$ cat src/rtl/mips_ex_pkg.sv
// mips_ex_pkg
// Shared definitions for the MIPS-Lite EX-stage units.
//   - Signal opcodes used to select HI/LO reads onto an EX unit's data output.
//   - The multiply controller state type.
// No ports: this is a package imported by the EX units.
package mips_ex_pkg;

    // Read-select opcodes carried on the 3-bit Signal bus
    localparam logic [2:0] SIG_MFHI = 3'b110;
    localparam logic [2:0] SIG_MFLO = 3'b111;

    // Iterative multiplier controller states
    typedef enum logic [1:0] {
        IDLE = 2'b00,
        RUN  = 2'b01,
        DONE = 2'b10
    } multu_state_t;

    // True when the opcode is a HI/LO register read
    function automatic logic is_hilo_read(input logic [2:0] sig);
        return (sig == SIG_MFHI) || (sig == SIG_MFLO);
    endfunction

endpackage

$ cat src/rtl/multu_step.sv
// multu_step
// Combinational single iteration of the unsigned shift-add multiplier.
// The running product holds the partial sum in its upper half and the
// not-yet-retired multiplier bits in its lower half.
// Build option: MULTU_RADIX4_EN retires two multiplier bits per call
// instead of one (WIDTH must then be even).
// Ports:
//   mcand     in  WIDTH    multiplicand
//   prod      in  2*WIDTH  current running product
//   prod_next out 2*WIDTH  running product after this iteration
module multu_step #(
    parameter int WIDTH = 32
) (
    input  logic [WIDTH-1:0]   mcand,
    input  logic [2*WIDTH-1:0] prod,
    output logic [2*WIDTH-1:0] prod_next
);

`ifdef MULTU_RADIX4_EN
    logic [WIDTH+1:0] sum;
    logic [WIDTH+1:0] add_lo;
    logic [WIDTH+1:0] add_hi;

    // Two partial products at once; the sum needs two guard bits because
    // upper + 3*mcand can reach almost 4*2^WIDTH. The shift by two drops
    // the two multiplier bits just consumed.
    always_comb begin
        add_lo    = prod[0] ? {2'b00, mcand} : '0;
        add_hi    = prod[1] ? {1'b0, mcand, 1'b0} : '0;
        sum       = {2'b00, prod[2*WIDTH-1:WIDTH]} + add_lo + add_hi;
        prod_next = {sum, prod[WIDTH-1:2]};
    end
`else
    logic [WIDTH:0] sum;
    logic [WIDTH:0] addend;

    // The carry out of the add becomes the new MSB after the shift, so no
    // product bit is ever lost.
    always_comb begin
        addend    = prod[0] ? {1'b0, mcand} : '0;
        sum       = {1'b0, prod[2*WIDTH-1:WIDTH]} + addend;
        prod_next = {sum, prod[WIDTH-1:1]};
    end
`endif

endmodule

$ cat src/rtl/multu_unit.sv
// multu_unit
// Multi-cycle unsigned multiplier (MULTU) for the EX stage, with the HI/LO
// register pair and the MFHI/MFLO read mux.
// Build option: MULTU_RADIX4_EN halves the iteration count (two multiplier
// bits per RUN cycle); results are identical either way.
// Ports:
//   clk      in   clock, rising edge
//   rst      in   synchronous active-high reset
//   start    in   one-cycle MULTU request, honoured only in IDLE
//   dataA    in   WIDTH  multiplicand (rs)
//   dataB    in   WIDTH  multiplier (rt)
//   Signal   in   3      read-select opcode (MFHI/MFLO)
//   busy     out  operation in progress
//   done     out  one-cycle pulse, HI/LO just loaded
//   hi, lo   out  WIDTH  registered result halves
//   dataOut  out  WIDTH  hi/lo selected by Signal, else zero
module multu_unit #(
    parameter int WIDTH = 32
) (
    input  logic             clk,
    input  logic             rst,
    input  logic             start,
    input  logic [WIDTH-1:0] dataA,
    input  logic [WIDTH-1:0] dataB,
    input  logic [2:0]       Signal,
    output logic             busy,
    output logic             done,
    output logic [WIDTH-1:0] hi,
    output logic [WIDTH-1:0] lo,
    output logic [WIDTH-1:0] dataOut
);

    import mips_ex_pkg::*;

`ifdef MULTU_RADIX4_EN
    localparam int ITERS = WIDTH / 2;
`else
    localparam int ITERS = WIDTH;
`endif
    localparam int CNT_W = (ITERS > 1) ? $clog2(ITERS) : 1;
    localparam logic [CNT_W-1:0] LAST_CNT = CNT_W'(ITERS - 1);

    multu_state_t       state;
    multu_state_t       state_next;
    logic [CNT_W-1:0]   cnt;
    logic [WIDTH-1:0]   mcand;
    logic [2*WIDTH-1:0] prod;
    logic [2*WIDTH-1:0] prod_next;
    logic               last_iter;

    multu_step #(.WIDTH(WIDTH)) u_step (
        .mcand     (mcand),
        .prod      (prod),
        .prod_next (prod_next)
    );

    // The iteration that leaves RUN is the one processing the final count
    always_comb begin
        last_iter = (state == RUN) && (cnt == LAST_CNT);
    end

    // State register
    always_ff @(posedge clk) begin
        if (rst) begin
            state <= IDLE;
        end else begin
            state <= state_next;
        end
    end

    // Next state and status outputs; DONE always lasts exactly one cycle
    always_comb begin
        state_next = state;
        busy       = 1'b0;
        done       = 1'b0;
        case (state)
            IDLE: begin
                if (start) begin
                    state_next = RUN;
                end
            end
            RUN: begin
                busy = 1'b1;
                if (last_iter) begin
                    state_next = DONE;
                end
            end
            DONE: begin
                busy       = 1'b1;
                done       = 1'b1;
                state_next = IDLE;
            end
            default: begin
                state_next = IDLE;
            end
        endcase
    end

    // Operand capture, iteration and result load. HI/LO are written only on
    // the final iteration so reads during a multiply see the previous result.
    always_ff @(posedge clk) begin
        if (rst) begin
            cnt   <= '0;
            mcand <= '0;
            prod  <= '0;
            hi    <= '0;
            lo    <= '0;
        end else begin
            case (state)
                IDLE: begin
                    if (start) begin
                        mcand <= dataA;
                        prod  <= {{WIDTH{1'b0}}, dataB};
                        cnt   <= '0;
                    end
                end
                RUN: begin
                    prod <= prod_next;
                    cnt  <= cnt + CNT_W'(1);
                    if (last_iter) begin
                        hi <= prod_next[2*WIDTH-1:WIDTH];
                        lo <= prod_next[WIDTH-1:0];
                    end
                end
                default: begin
                end
            endcase
        end
    end

    // Zero-latency read mux shared with the other EX units' result path
    always_comb begin
        dataOut = '0;
        if (is_hilo_read(Signal)) begin
            dataOut = (Signal == SIG_MFHI) ? hi : lo;
        end
    end

endmodule

$ cat config.mk
export PLATFORM = ihp-sg13g2
export DESIGN_NAME = multu_unit
export DESIGN_NICKNAME = d
export VERILOG_FILES = /design/src/rtl/mips_ex_pkg.sv /design/src/rtl/multu_step.sv /design/src/rtl/multu_unit.sv
export SDC_FILE = /design/constraint.sdc
export NUM_CORES = 1
export LEC_CHECK = 0
export BUFFER_PORTS_ARGS = -buffer_cell sg13g2_buf_2
export CORE_MARGIN = 22
export CORE_UTILIZATION = 54
export DETAILED_ROUTE_END_ITERATION = 12
export PLACE_DENSITY = 0.82
export SYNTH_ARGS = -nofsm -noshare
export SYNTH_HDL_FRONTEND = slang
export SYNTH_HIERARCHICAL = 1
export SYNTH_SLANG_ARGS = --single-unit
$ cat constraint.sdc
create_clock -name clk -period 2.1 [get_ports clk]
set_input_delay 0.42 -clock clk [delete_from_list [all_inputs] [get_ports clk]]
set_output_delay 0.42 -clock clk [all_outputs]
set_load 0.01 [all_outputs]
==> results of run 1 <==
==> state kept, by name (all words and copies together), names as in the netlist <==
name / flops
cnt: 5
hi: 32
lo: 32
mcand: 32
prod: 64
state: 2
==> layout make-up <==
cell class	count	area, um^2
repair buffers	439	3549
flip-flops and latches	167	8192
multi-input cells	1078	11040
fillers	1874	12010
tie cells	167	1212
clock inverters	7	38.10
inverters	54	301.2
clock buffers	49	1504
==> critical path, stage by stage, from the launching register on <==
cell and delay, ns:
dfrbpq_2 0.21, nand2_2 0.07, a221oi_1 0.22, a221oi_1 0.13, buf_4 0.12, o21ai_1 0.13
a221oi_1 0.11, buf_2 0.13, buf_1 0.08, buf_1 0.07, buf_1 0.06, buf_1 0.07
buf_1 0.07, buf_1 0.07, buf_1 0.07, buf_1 0.07, buf_1 0.07, nor2_1 0.07
xnor2_1 0.14, nor2b_1 0.14, mux2_1 0.10
==> per-layer routing <==
metal | vias to the layer above | global-route usage | routed length [um]
Metal1 | 5878 | - | -
Metal2 | 5383 | 0.2977 | 26320
Metal3 | 601 | 0.1577 | 20000
Metal4 | 2 | 0.002950 | 3304
Metal5 | - | 0 | 2
==> cells by family (layout without fill, tap and decap cells) <==
| logic type | after synthesis | in the layout | synth area share |
|---|---|---|---|
| XOR/XNOR | 59 | 59 | 0.04108 |
| other | 1 | 167 | 0.0003481 |
| AO/OA/AOI/OAI | 381 | 381 | 0.1803 |
| AND/OR/NAND/NOR | 573 | 573 | 0.2403 |
| multiplexers | 65 | 65 | 0.05657 |
| buffers and inverters | 229 | 549 | 0.08903 |
| flip-flops | 167 | 167 | 0.3924 |
==> through the flow <==
step           hold slack (ns)  instance area, um^2  worst slack (ns)  power, mW
6_report                0.2210                25840           -0.2123      8.530
5_1_grt                 0.1917                25840           -0.3995      8.781
4_1_cts                 0.1978                25560          -0.09751      8.530
3_5_place_dp            0.3066                23790           -0.2312      5.153
3_3_place_gp            0.2967                23790          -0.04096      5.133
2_1_floorplan           0.2765                22050           0.05852      4.979
==> cells in the final DEF, fill, tap and decap left out, types with 5 or more instances in the layout <==
cell,synthesis,routed
nor2b_2,1,15
a21o_1,8,8
nand3b_1,5,5
or2_1,44,44
dfrbpq_2,0,6
nand4_1,8,8
nor4_2,2,5
and2_1,18,18
dfrbpq_1,167,161
xnor2_1,41,41
a21oi_2,0,15
a221oi_1,42,42
nor2b_1,149,135
xor2_1,18,18
nand2_1,133,122
nand2b_1,78,78
buf_8,10,33
nor3_1,10,7
buf_16,1,16
nor2_1,48,45
nand3_1,54,54
buf_2,30,184
o21ai_1,170,170
tiehi,1,167
buf_1,130,251
mux2_1,65,65
inv_1,52,59
a22oi_1,25,25
a21oi_1,136,121
nand2_2,2,13
==> path summary, 6_finish.rpt <==
check	to	slack, ns
worst min-delay path	mcand[5]$_SDFFE_PP0P_	0.22
worst min register to register	mcand[28]$_SDFFE_PP0P_	0.31
worst max register to register	hi[10]$_SDFFE_PP0P_	-0.21
worst max-delay path	hi[10]$_SDFFE_PP0P_	-0.21
==> power by group <==
group          internal [mW]  total [mW]  switching (mW)
sequential              4.43        4.50          0.0684
clock                   2.27        3.38            1.11
combinational          0.262       0.651           0.389
==> timing repair <==
item,in CTS,in global routing
setup buffers,19,20
gates resized for setup,17,47
pin swaps,19,34
hold buffers,0,0
setup endpoints to repair,29,38
==> qor.txt, run 1 <==
Slew headroom: 0.8556
Starting Density: 0.5509
synthesized instance count: 1475
max-slew violations: 0
max_cap viols: 0
DRC viols: 0
area of the core: 37850 um^2
Peak VDD IR: 6.141 mV
clock sinks: 167
r2r worst-path depth: 20
worst skew pair latency: 0.37 ns
ant diodes: 0
flop and latch count out of synthesis: 167
fin cells: 1961
total CTS buffers: 49
Final WS setup: -0.2123 ns
Total Wirelength: 49630 um
Crit. End Element: register
die height: 240.5 um
largest net degree at the start of global routing: 17
drt wl/cell: 25.31 um
die width: 240.5 um
Port Buffer Count: 167
setup violators final: 19
share of the yosys chip area belonging to registers: 0.3924
crit path from: mcand[2]$_SDFFE_PP0P_
die area: 57840 um^2
Tap Count: 0
Pleak: 895.0 nW
TritonCTS clock tree: done
Cells after DPL: 1873
Yosys warnings: 4
Yosys cell types: 38
Vias: 11864
ranking of synthesized cells by area: dfrbpq_1 39%, o21ai_1 7.4%, nor2b_1 6.5%
initial drt markers: 929
final-report hold violation count: 0
Pwr per Cell Area: 330.1 nW/um^2
gr usage total: 0.1106
Final HPWL DP: 38270 um
top-area cell type share of the netlist area: 0.3924
initial antenna violation count: 0
CP startpoint kind: register
Hold Path Stages: 3
Post-synth top flop: dfrbpq_1
Hold Crit Class: in2reg
root buffer cell: buf_8
gpl congestion: 0.5993
Area growth, synth to finish: 23.93%
crit share post-route: 1.101
First-pass DRT Iterations: 4
max frequency: 432.5 MHz
grt total ovfl: 0
Worst-Margin Slew: 0.3620 ns
IO Count: 168
Clock transition at path regs: 0.03 ns
failing checks: max-fanout violations, negative setup slack
Vias per Instance: 6.050
Worst Path Arrival: 2.57 ns
Worst EP required: 2.35 ns
crit path max fanout: 4
NumNets Final: 2026
vias in the first global route: 11313
Synth top cells by count: 170 x o21ai_1, 167 x dfrbpq_1, 149 x nor2b_1
proportion of layout cells with a drive suffix above 1: 0.1535
number of H-tree levels: 5
Post-Route Utilization: 0.6827
dominant cell type by area after synthesis: dfrbpq_1
Longest Clk Path Bufs: 3
total negative setup slack: -1.615 ns
RR Startpoint: mcand[2]$_SDFFE_PP0P_
crit path kind: reg2reg
Post-Route Skew: 0.009586 ns
Avg Cell Area, Syn: 14.14 um^2
RSZ-0062 raised after global routing: true
hold path startpoint: dataA[5]
first-pass GRT wire length: 76400 um
Final ANT Viol Nets: 0
most common cell in the netlist: o21ai_1
max-fanout violation count: 1
Row Count: 51
Tmin final: 2.312 ns
outcome: complete, but fails checks
post-synthesis cell area: 20850 um^2
Power figures use the tool's default switching activity.
==> run 2, diff against run 1 <==
Settings changed: SETUP_SLACK_MARGIN set to 0.02.
==> run 2 against run 1 <==
Net effect: the run still ends with max-fanout violations, negative setup slack unresolved; flip-flop and latch count unchanged; final area about the same; worst setup slack improved by 0.0028 ns; register-to-register slack about the same; worst hold slack barely moved; critical path depth unchanged; sequential share of layout area hardly changed; first-iteration DRC count fell by 6.5%; wire length fell by 0.25%; clock power is essentially flat; maximum frequency increased by 0.12%; sequential power hardly changed; critical path type unchanged.
==> qor.txt, run 2 (synthesized netlist as in run 1, its figures left out) <==
clock sinks: 167 (unchanged)
r2r worst-path depth: 20 (unchanged)
proportion of layout cells with a drive suffix above 1: 0.1530 (was 0.1535)
Total Wirelength: 49500 um (was 49630 um)
crit path max fanout: 4 (unchanged)
Slew headroom: 0.8675 (was 0.8556)
Vias: 11828 (was 11864)
failing checks: max-fanout violations, negative setup slack (unchanged)
cell-internal power: 6.964 mW (about the same)
largest net degree at the start of global routing: 17 (unchanged)
Starting Density: 0.5509 (unchanged)
number of H-tree levels: 5 (unchanged)
max_cap viols: 0 (unchanged)
Biggest register: prod (unchanged)
Hold Path Stages: 3 (unchanged)
grt total ovfl: 0 (unchanged)
Psw: 1.569 mW (was 1.565 mW)
Worst Path Arrival: 2.56 ns (was 2.57 ns)
Top cell by count, worst path: buf_1 (unchanged)
Hold Crit Class: in2reg (unchanged)
die width: 240.5 um (unchanged)
die height: 240.5 um (unchanged)
Final Total Pwr: 8.534 mW (was 8.530 mW)
IO Count: 168 (unchanged)
root buffer cell: buf_8 (unchanged)
total CTS buffers: 49 (unchanged)
Post-Route Skew: 0.009159 ns (was 0.009586 ns)
commonest non-fill, non-tap cell in the layout: buf_1 (unchanged)
gr usage total: 0.1107 (was 0.1106)
sequential share of power: 0.527 (was 0.528)
Area after DPL: 23790 um^2 (unchanged)
Row Count: 51 (unchanged)
First-pass DRT Iterations: 5 (was 4)
crit path kind: reg2reg (unchanged)
Peak VDD IR: 6.231 mV (was 6.141 mV)
RSZ-0062 raised after global routing: true (unchanged)
DRC viols: 0 (unchanged)
die area: 57840 um^2 (unchanged)
Crit. End Element: register (unchanged)
post-route cell area: 25840 um^2 (about the same)
cts hold-fix bufs: 0 (unchanged)
NumNets Final: 2026 (unchanged)
first-pass GRT wire length: 76450 um (was 76400 um)
Pwr per Cell Area: 330.3 nW/um^2 (was 330.1 nW/um^2)
Tap Count: 0 (unchanged)
Pleak: 896.1 nW (was 895.0 nW)
Worst EP required: 2.35 ns (about the same)
Tmin final: 2.309 ns (was 2.312 ns)
setup violators final: 16 (was 19)
critical-path cell list: nand2_2 > a221oi_1 > a221oi_1 > buf_4 > o21ai_1 > a221oi_1 > buf_2 > buf_1 > buf_1 > buf_1 > buf_1 > buf_1 > buf_1 > buf_1 > buf_1 > buf_1 > nor2_1 > xnor2_1 > nor2b_1 > mux2_1 (unchanged)
Sw Ratio: 0.1838 (was 0.1835)
max-fanout violation count: 1 (unchanged)
most frequent cells in the layout: 252 x buf_1, 183 x buf_2, 170 x o21ai_1 (was 251 x buf_1, 184 x buf_2, 170 x o21ai_1)
combinational power share: 0.076 (about the same)
drt wl/cell: 25.24 um (was 25.31 um)
area of the core: 37850 um^2 (unchanged)
Clock transition at path regs: 0.03 ns (about the same)
hold slack final: 0.2207 ns (was 0.2210 ns)
Slowest Stage Delay on Critical Path: 0.22 ns (about the same)
max frequency: 433.0 MHz (was 432.5 MHz)
Worst-Margin Slew: 0.3323 ns (was 0.3620 ns)
gpl congestion: 0.5993 (unchanged)
Area growth, synth to finish: 23.92% (was 23.93%)
CP Buf/Inv Count: 11 (unchanged)
initial antenna violation count: 0 (unchanged)
Levels on crit path: 20 (unchanged)
Final HPWL DP: 38270 um (unchanged)
max-slew violations: 0 (unchanged)
final-report hold violation count: 0 (unchanged)
Final ANT Viol Nets: 0 (unchanged)
Slowest-stage cell, CP: a221oi_1 (unchanged)
Top delay family on crit path: buffers and inverters (unchanged)
TritonCTS clock tree: done (unchanged)
clock power share: 0.396 (about the same)
outcome: complete, but fails checks (unchanged)
Final WS setup: -0.2095 ns (was -0.2123 ns)
Vias per Instance: 6.032 (was 6.050)
crit share post-route: 1.100 (was 1.101)
CP startpoint kind: register (unchanged)
worst skew pair latency: 0.37 ns (about the same)
Longest Clk Path Bufs: 3 (unchanged)
initial drt markers: 869 (was 929)
vias in the first global route: 11321 (was 11313)
ant diodes: 0 (unchanged)
max reg flops: 64 (unchanged)
Port Buffer Count: 167 (unchanged)
-- run 2: changes by cell type in the layout (fill, tap and decap cells not counted) --
cell and delta:
buf_2 -1, buf_1 +1
-- run 2: area by class of cell --
cell class	instances	area (um^2)
clock inverters	7	38.10
repair buffers	439	3547
multi-input cells	1078	11040
tie cells	167	1212
clock buffers	49	1504
fillers	1870	12010
flip-flops and latches	167	8192
inverters	54	301.2
-- run 2: path summary, 6_finish.rpt --
path,slack (ns),startpoint,end
setup / recovery,-0.21,mcand[2]$_SDFFE_PP0P_,hi[10]$_SDFFE_PP0P_
hold / removal,0.22,dataA[5],mcand[5]$_SDFFE_PP0P_
setup reg to reg,-0.21,mcand[2]$_SDFFE_PP0P_,hi[10]$_SDFFE_PP0P_
hold reg to reg,0.31,mcand[28]$_SDFFE_PP0P_,mcand[28]$_SDFFE_PP0P_
-- run 2: repair_timing --
| action | CTS | global route |
|---|---|---|
| pin swaps | 21 | 32 |
| endpoints found under the hold margin | 0 | 0 |
| resized for setup | 20 | 42 |
| setup endpoints to repair | 31 | 42 |
| setup buffers | 20 | 20 |
-- run 2: worst min-delay path, cell delays in order --
cell and delay (ns):
buf_2 0.06, nand3_1 0.03, a21oi_1 0.05
-- run 2: routing by layer --
layer / routed length, um / share of wire / up-vias / GRT usage
Metal5: 4 / 0.000081 / - / 0
Metal3: 20010 / 0.40 / 544 / 0.1577
Metal1: - / - / 5879 / -
Metal4: 3083 / 0.062 / 2 / 0.002950
Metal2: 26410 / 0.53 / 5403 / 0.2981
-- run 2: power groups by stage --
stage | clock, mW | sequential [mW] | combinational (mW)
after detailed placement | 0 | 4.53 | 0.618
after CTS | 3.40 | 4.50 | 0.627
after floorplan | 0 | 4.49 | 0.485
after global routing | 3.55 | 4.51 | 0.720
after global placement | 0 | 4.53 | 0.601
final | 3.38 | 4.50 | 0.651
-- run 2: through the flow --
step	instances	utilization	TNS [ns]	worst slack, ns
floorplan	1641	-	0	0.05852
CTS	1949	0.6760	-0.4219	-0.09751
global placement	1873	0.6287	-0.05334	-0.04096
finish	1961	0.6827	-1.430	-0.2095
global route	1961	0.6827	-5.719	-0.3995
detailed placement	1873	0.6287	-2.590	-0.2312
==> run 3, diff against run 2 <==
Settings changed: CORE_UTILIZATION 54 to 38, PLACE_DENSITY 0.82 to 0.62.
==> run 3 against run 2 <==
Net effect: combinational power rose by 0.8%; clock-buffer cell count did not move; critical endpoint is now hi[16]$_SDFFE_PP0P_; critical path depth fell by 4; power barely moved; largest cell class unchanged; global-route usage fell by 2.8 points; cell count rose by 2.3%; the run still ends with max-fanout violations, negative setup slack unresolved.
==> qor.txt, run 3 (synthesized netlist as in run 1, its figures left out) <==
flop2flop setup slack: -0.24 ns (was -0.21 ns)
FF-to-FF End: hi[16]$_SDFFE_PP0P_ (was hi[10]$_SDFFE_PP0P_)
die area: 77410 um^2 (was 57840 um^2)
initial antenna violation count: 0 (unchanged)
Top cell by count, worst path: a221oi_1 (was buf_1)
hold slack final: 0.2250 ns (was 0.2207 ns)
largest net degree at the start of global routing: 17 (unchanged)
RR Startpoint: prod[34]$_SDFFE_PP0P_ (was mcand[2]$_SDFFE_PP0P_)
area of the core: 53900 um^2 (was 37850 um^2)
ant diodes: 0 (unchanged)
Worst-Margin Slew: 0.2776 ns (was 0.3323 ns)
total CTS buffers: 49 (unchanged)
Final HPWL DP: 39250 um (was 38270 um)
total negative setup slack: -2.988 ns (was -1.430 ns)
max_cap viols: 0 (unchanged)
area of the multi-input gates: 11020 um^2 (was 11040 um^2)
Cells after DPL: 1911 (was 1873)
RSZ-0062 raised after global routing: true (unchanged)
Hold Crit Endpoint: mcand[10]$_SDFFE_PP0P_ (was mcand[5]$_SDFFE_PP0P_)
Port Buffer Count: 167 (unchanged)
Pwr per Cell Area: 326.1 nW/um^2 (was 330.3 nW/um^2)
Tap Count: 0 (unchanged)
crit share post-route: 1.115 (was 1.100)
proportion of layout cells with a drive suffix above 1: 0.1495 (was 0.1530)
grt total ovfl: 0 (unchanged)
Worst Path Arrival: 2.59 ns (was 2.56 ns)
crit path kind: reg2reg (unchanged)
Row Count: 61 (was 51)
Slowest Stage Delay on Critical Path: 0.19 ns (was 0.22 ns)
die width: 278.2 um (was 240.5 um)
outcome: complete, but fails checks (unchanged)
setup violators final: 34 (was 16)
Longest Clk Path Bufs: 3 (unchanged)
first-pass GRT wire length: 76280 um (was 76450 um)
final-report hold violation count: 0 (unchanged)
cts hold-fix bufs: 0 (unchanged)
DRC viols: 0 (unchanged)
gpl congestion: 0.5677 (was 0.5993)
Biggest register: prod (unchanged)
clock sinks: 167 (unchanged)
most frequent cells in the layout: 291 x buf_1, 190 x buf_2, 170 x o21ai_1 (was 252 x buf_1, 183 x buf_2, 170 x o21ai_1)
Starting Density: 0.3868 (was 0.5509)
worst skew pair latency: 0.37 ns (about the same)
number of H-tree levels: 5 (unchanged)
Pleak: 1850 nW (was 896.1 nW)
Register Area: 8190 um^2 (was 8192 um^2)
Worst EP required: 2.35 ns (about the same)
Clock transition at path regs: 0.03 ns (about the same)
Vias per Instance: 5.740 (was 6.032)
max reg flops: 64 (unchanged)
critical-path cell list: nand2_2 > a221oi_1 > a221oi_1 > buf_2 > o21ai_1 > buf_1 > a221oi_1 > buf_2 > nor4_2 > nor4_2 > or3_1 > a22oi_1 > nand2b_1 > nand4_1 > nor2b_1 > mux2_1 (was nand2_2 > a221oi_1 > a221oi_1 > buf_4 > o21ai_1 > a221oi_1 > buf_2 > buf_1 > buf_1 > buf_1 > buf_1 > buf_1 > buf_1 > buf_1 > buf_1 > buf_1 > nor2_1 > xnor2_1 > nor2b_1 > mux2_1)
hold path startpoint: dataA[10] (was dataA[5])
Slew headroom: 0.8893 (was 0.8675)
Final ANT Viol Nets: 0 (unchanged)
TritonCTS clock tree: done (unchanged)
IO Count: 168 (unchanged)
drt wl/cell: 24.85 um (was 25.24 um)
root buffer cell: buf_8 (unchanged)
max frequency: 427.1 MHz (was 433.0 MHz)
CP startpoint kind: register (unchanged)
Slowest-stage cell, CP: dfrbpq_2 (was a221oi_1)
Area growth, synth to finish: 25.58% (was 23.92%)
Hold Path Stages: 3 (unchanged)
Hold Crit Class: in2reg (unchanged)
fillers: 3274 (was 1870)
die height: 278.2 um (was 240.5 um)
failing checks: max-fanout violations, negative setup slack (unchanged)
Tmin final: 2.341 ns (was 2.309 ns)
fin cells: 2007 (was 1961)
NumNets Final: 2072 (was 2026)
Total Wirelength: 49880 um (was 49500 um)
Vias: 11520 (was 11828)
First-pass DRT Iterations: 6 (was 5)
Crit. End Element: register (unchanged)
vias in the first global route: 11598 (was 11321)
Post-Route Skew: 0.009927 ns (was 0.009159 ns)
commonest non-fill, non-tap cell in the layout: buf_1 (unchanged)
gr usage total: 0.08280 (was 0.1107)
initial drt markers: 556 (was 869)
max-slew violations: 0 (unchanged)
r2r worst-path depth: 16 (was 20)
max-fanout violation count: 1 (unchanged)
Peak VDD IR: 10.57 mV (was 6.231 mV)
crit path max fanout: 4 (unchanged)
Final WS setup: -0.2414 ns (was -0.2095 ns)
## run 3: cell types whose count changed in the layout (fill, tap and decap cells not counted), sizes merged
cell	delta
buf	+46
## run 3: how the worst max path moves through the flow
stage | cells after the start | start | end | slack, ns
3_5_place_dp | 14 | mcand[1]$_SDFFE_PP0P_ | hi[16]$_SDFFE_PP0P_ | -0.17
4_1_cts | 15 | prod[32]$_SDFFE_PP0P_ | hi[31]$_SDFFE_PP0P_ | -0.11
2_1_floorplan | 14 | prod[48]$_SDFFE_PP0P_ | hi[30]$_SDFFE_PP0P_ | 0.06
5_1_grt | 17 | mcand[1]$_SDFFE_PP0P_ | hi[14]$_SDFFE_PP0P_ | -0.40
6_report | 16 | prod[34]$_SDFFE_PP0P_ | hi[16]$_SDFFE_PP0P_ | -0.24
3_3_place_gp | 14 | mcand[1]$_SDFFE_PP0P_ | hi[16]$_SDFFE_PP0P_ | -0.14
## run 3: worst max-delay path: cells and delay by family (launching register included)
family,cells,cell delay (ns)
simple gates,7,0.86
flops,1,0.19
compound gates,5,0.70
buf+inv,3,0.37
mux,1,0.11
## run 3: repair_timing
| item | 4_1_cts | 5_1_grt |
|---|---|---|
| setup buffers | 27 | 15 |
| gates resized for setup | 30 | 28 |
| pin swaps | 40 | 31 |
| endpoints found under the setup margin | 27 | 40 |
## run 3: where the power goes
group	switching [mW]	internal, mW
Clock	1.11	2.27
Combinational	0.384	0.272
Sequential	0.0686	4.43
Total	1.56	6.97
## run 3: final cells by class
| cell class | count | share of cell area |
|---|---|---|
| Clock buffer | 49 | 0.05745 |
| Inverter | 54 | 0.01150 |
| Sequential cell | 167 | 0.3128 |
| Multi-Input combinational cell | 1078 | 0.4207 |
| Timing Repair Buffer | 485 | 0.1498 |
| Tie cell | 167 | 0.04629 |
| Clock inverter | 7 | 0.001455 |
## run 3: through the flow
| stage | area, um^2 | util | setup WS [ns] | total power [mW] |
|---|---|---|---|---|
| after floorplan | 22050 | - | 0.05852 | 4.979 |
| after detailed placement | 24090 | 0.4470 | -0.1743 | 5.176 |
| after global placement | 24090 | 0.4470 | -0.1369 | 5.164 |
| final | 26180 | 0.4857 | -0.2414 | 8.539 |
| after CTS | 25980 | 0.4820 | -0.1087 | 8.569 |
| after global routing | 26180 | 0.4857 | -0.3996 | 8.806 |
## run 3: per-layer routing
metal   wire, um  global-route usage
Metal2     27080              0.2111
Metal3     21090              0.1278
Metal4      1684            0.001229
Metal5        24                   0
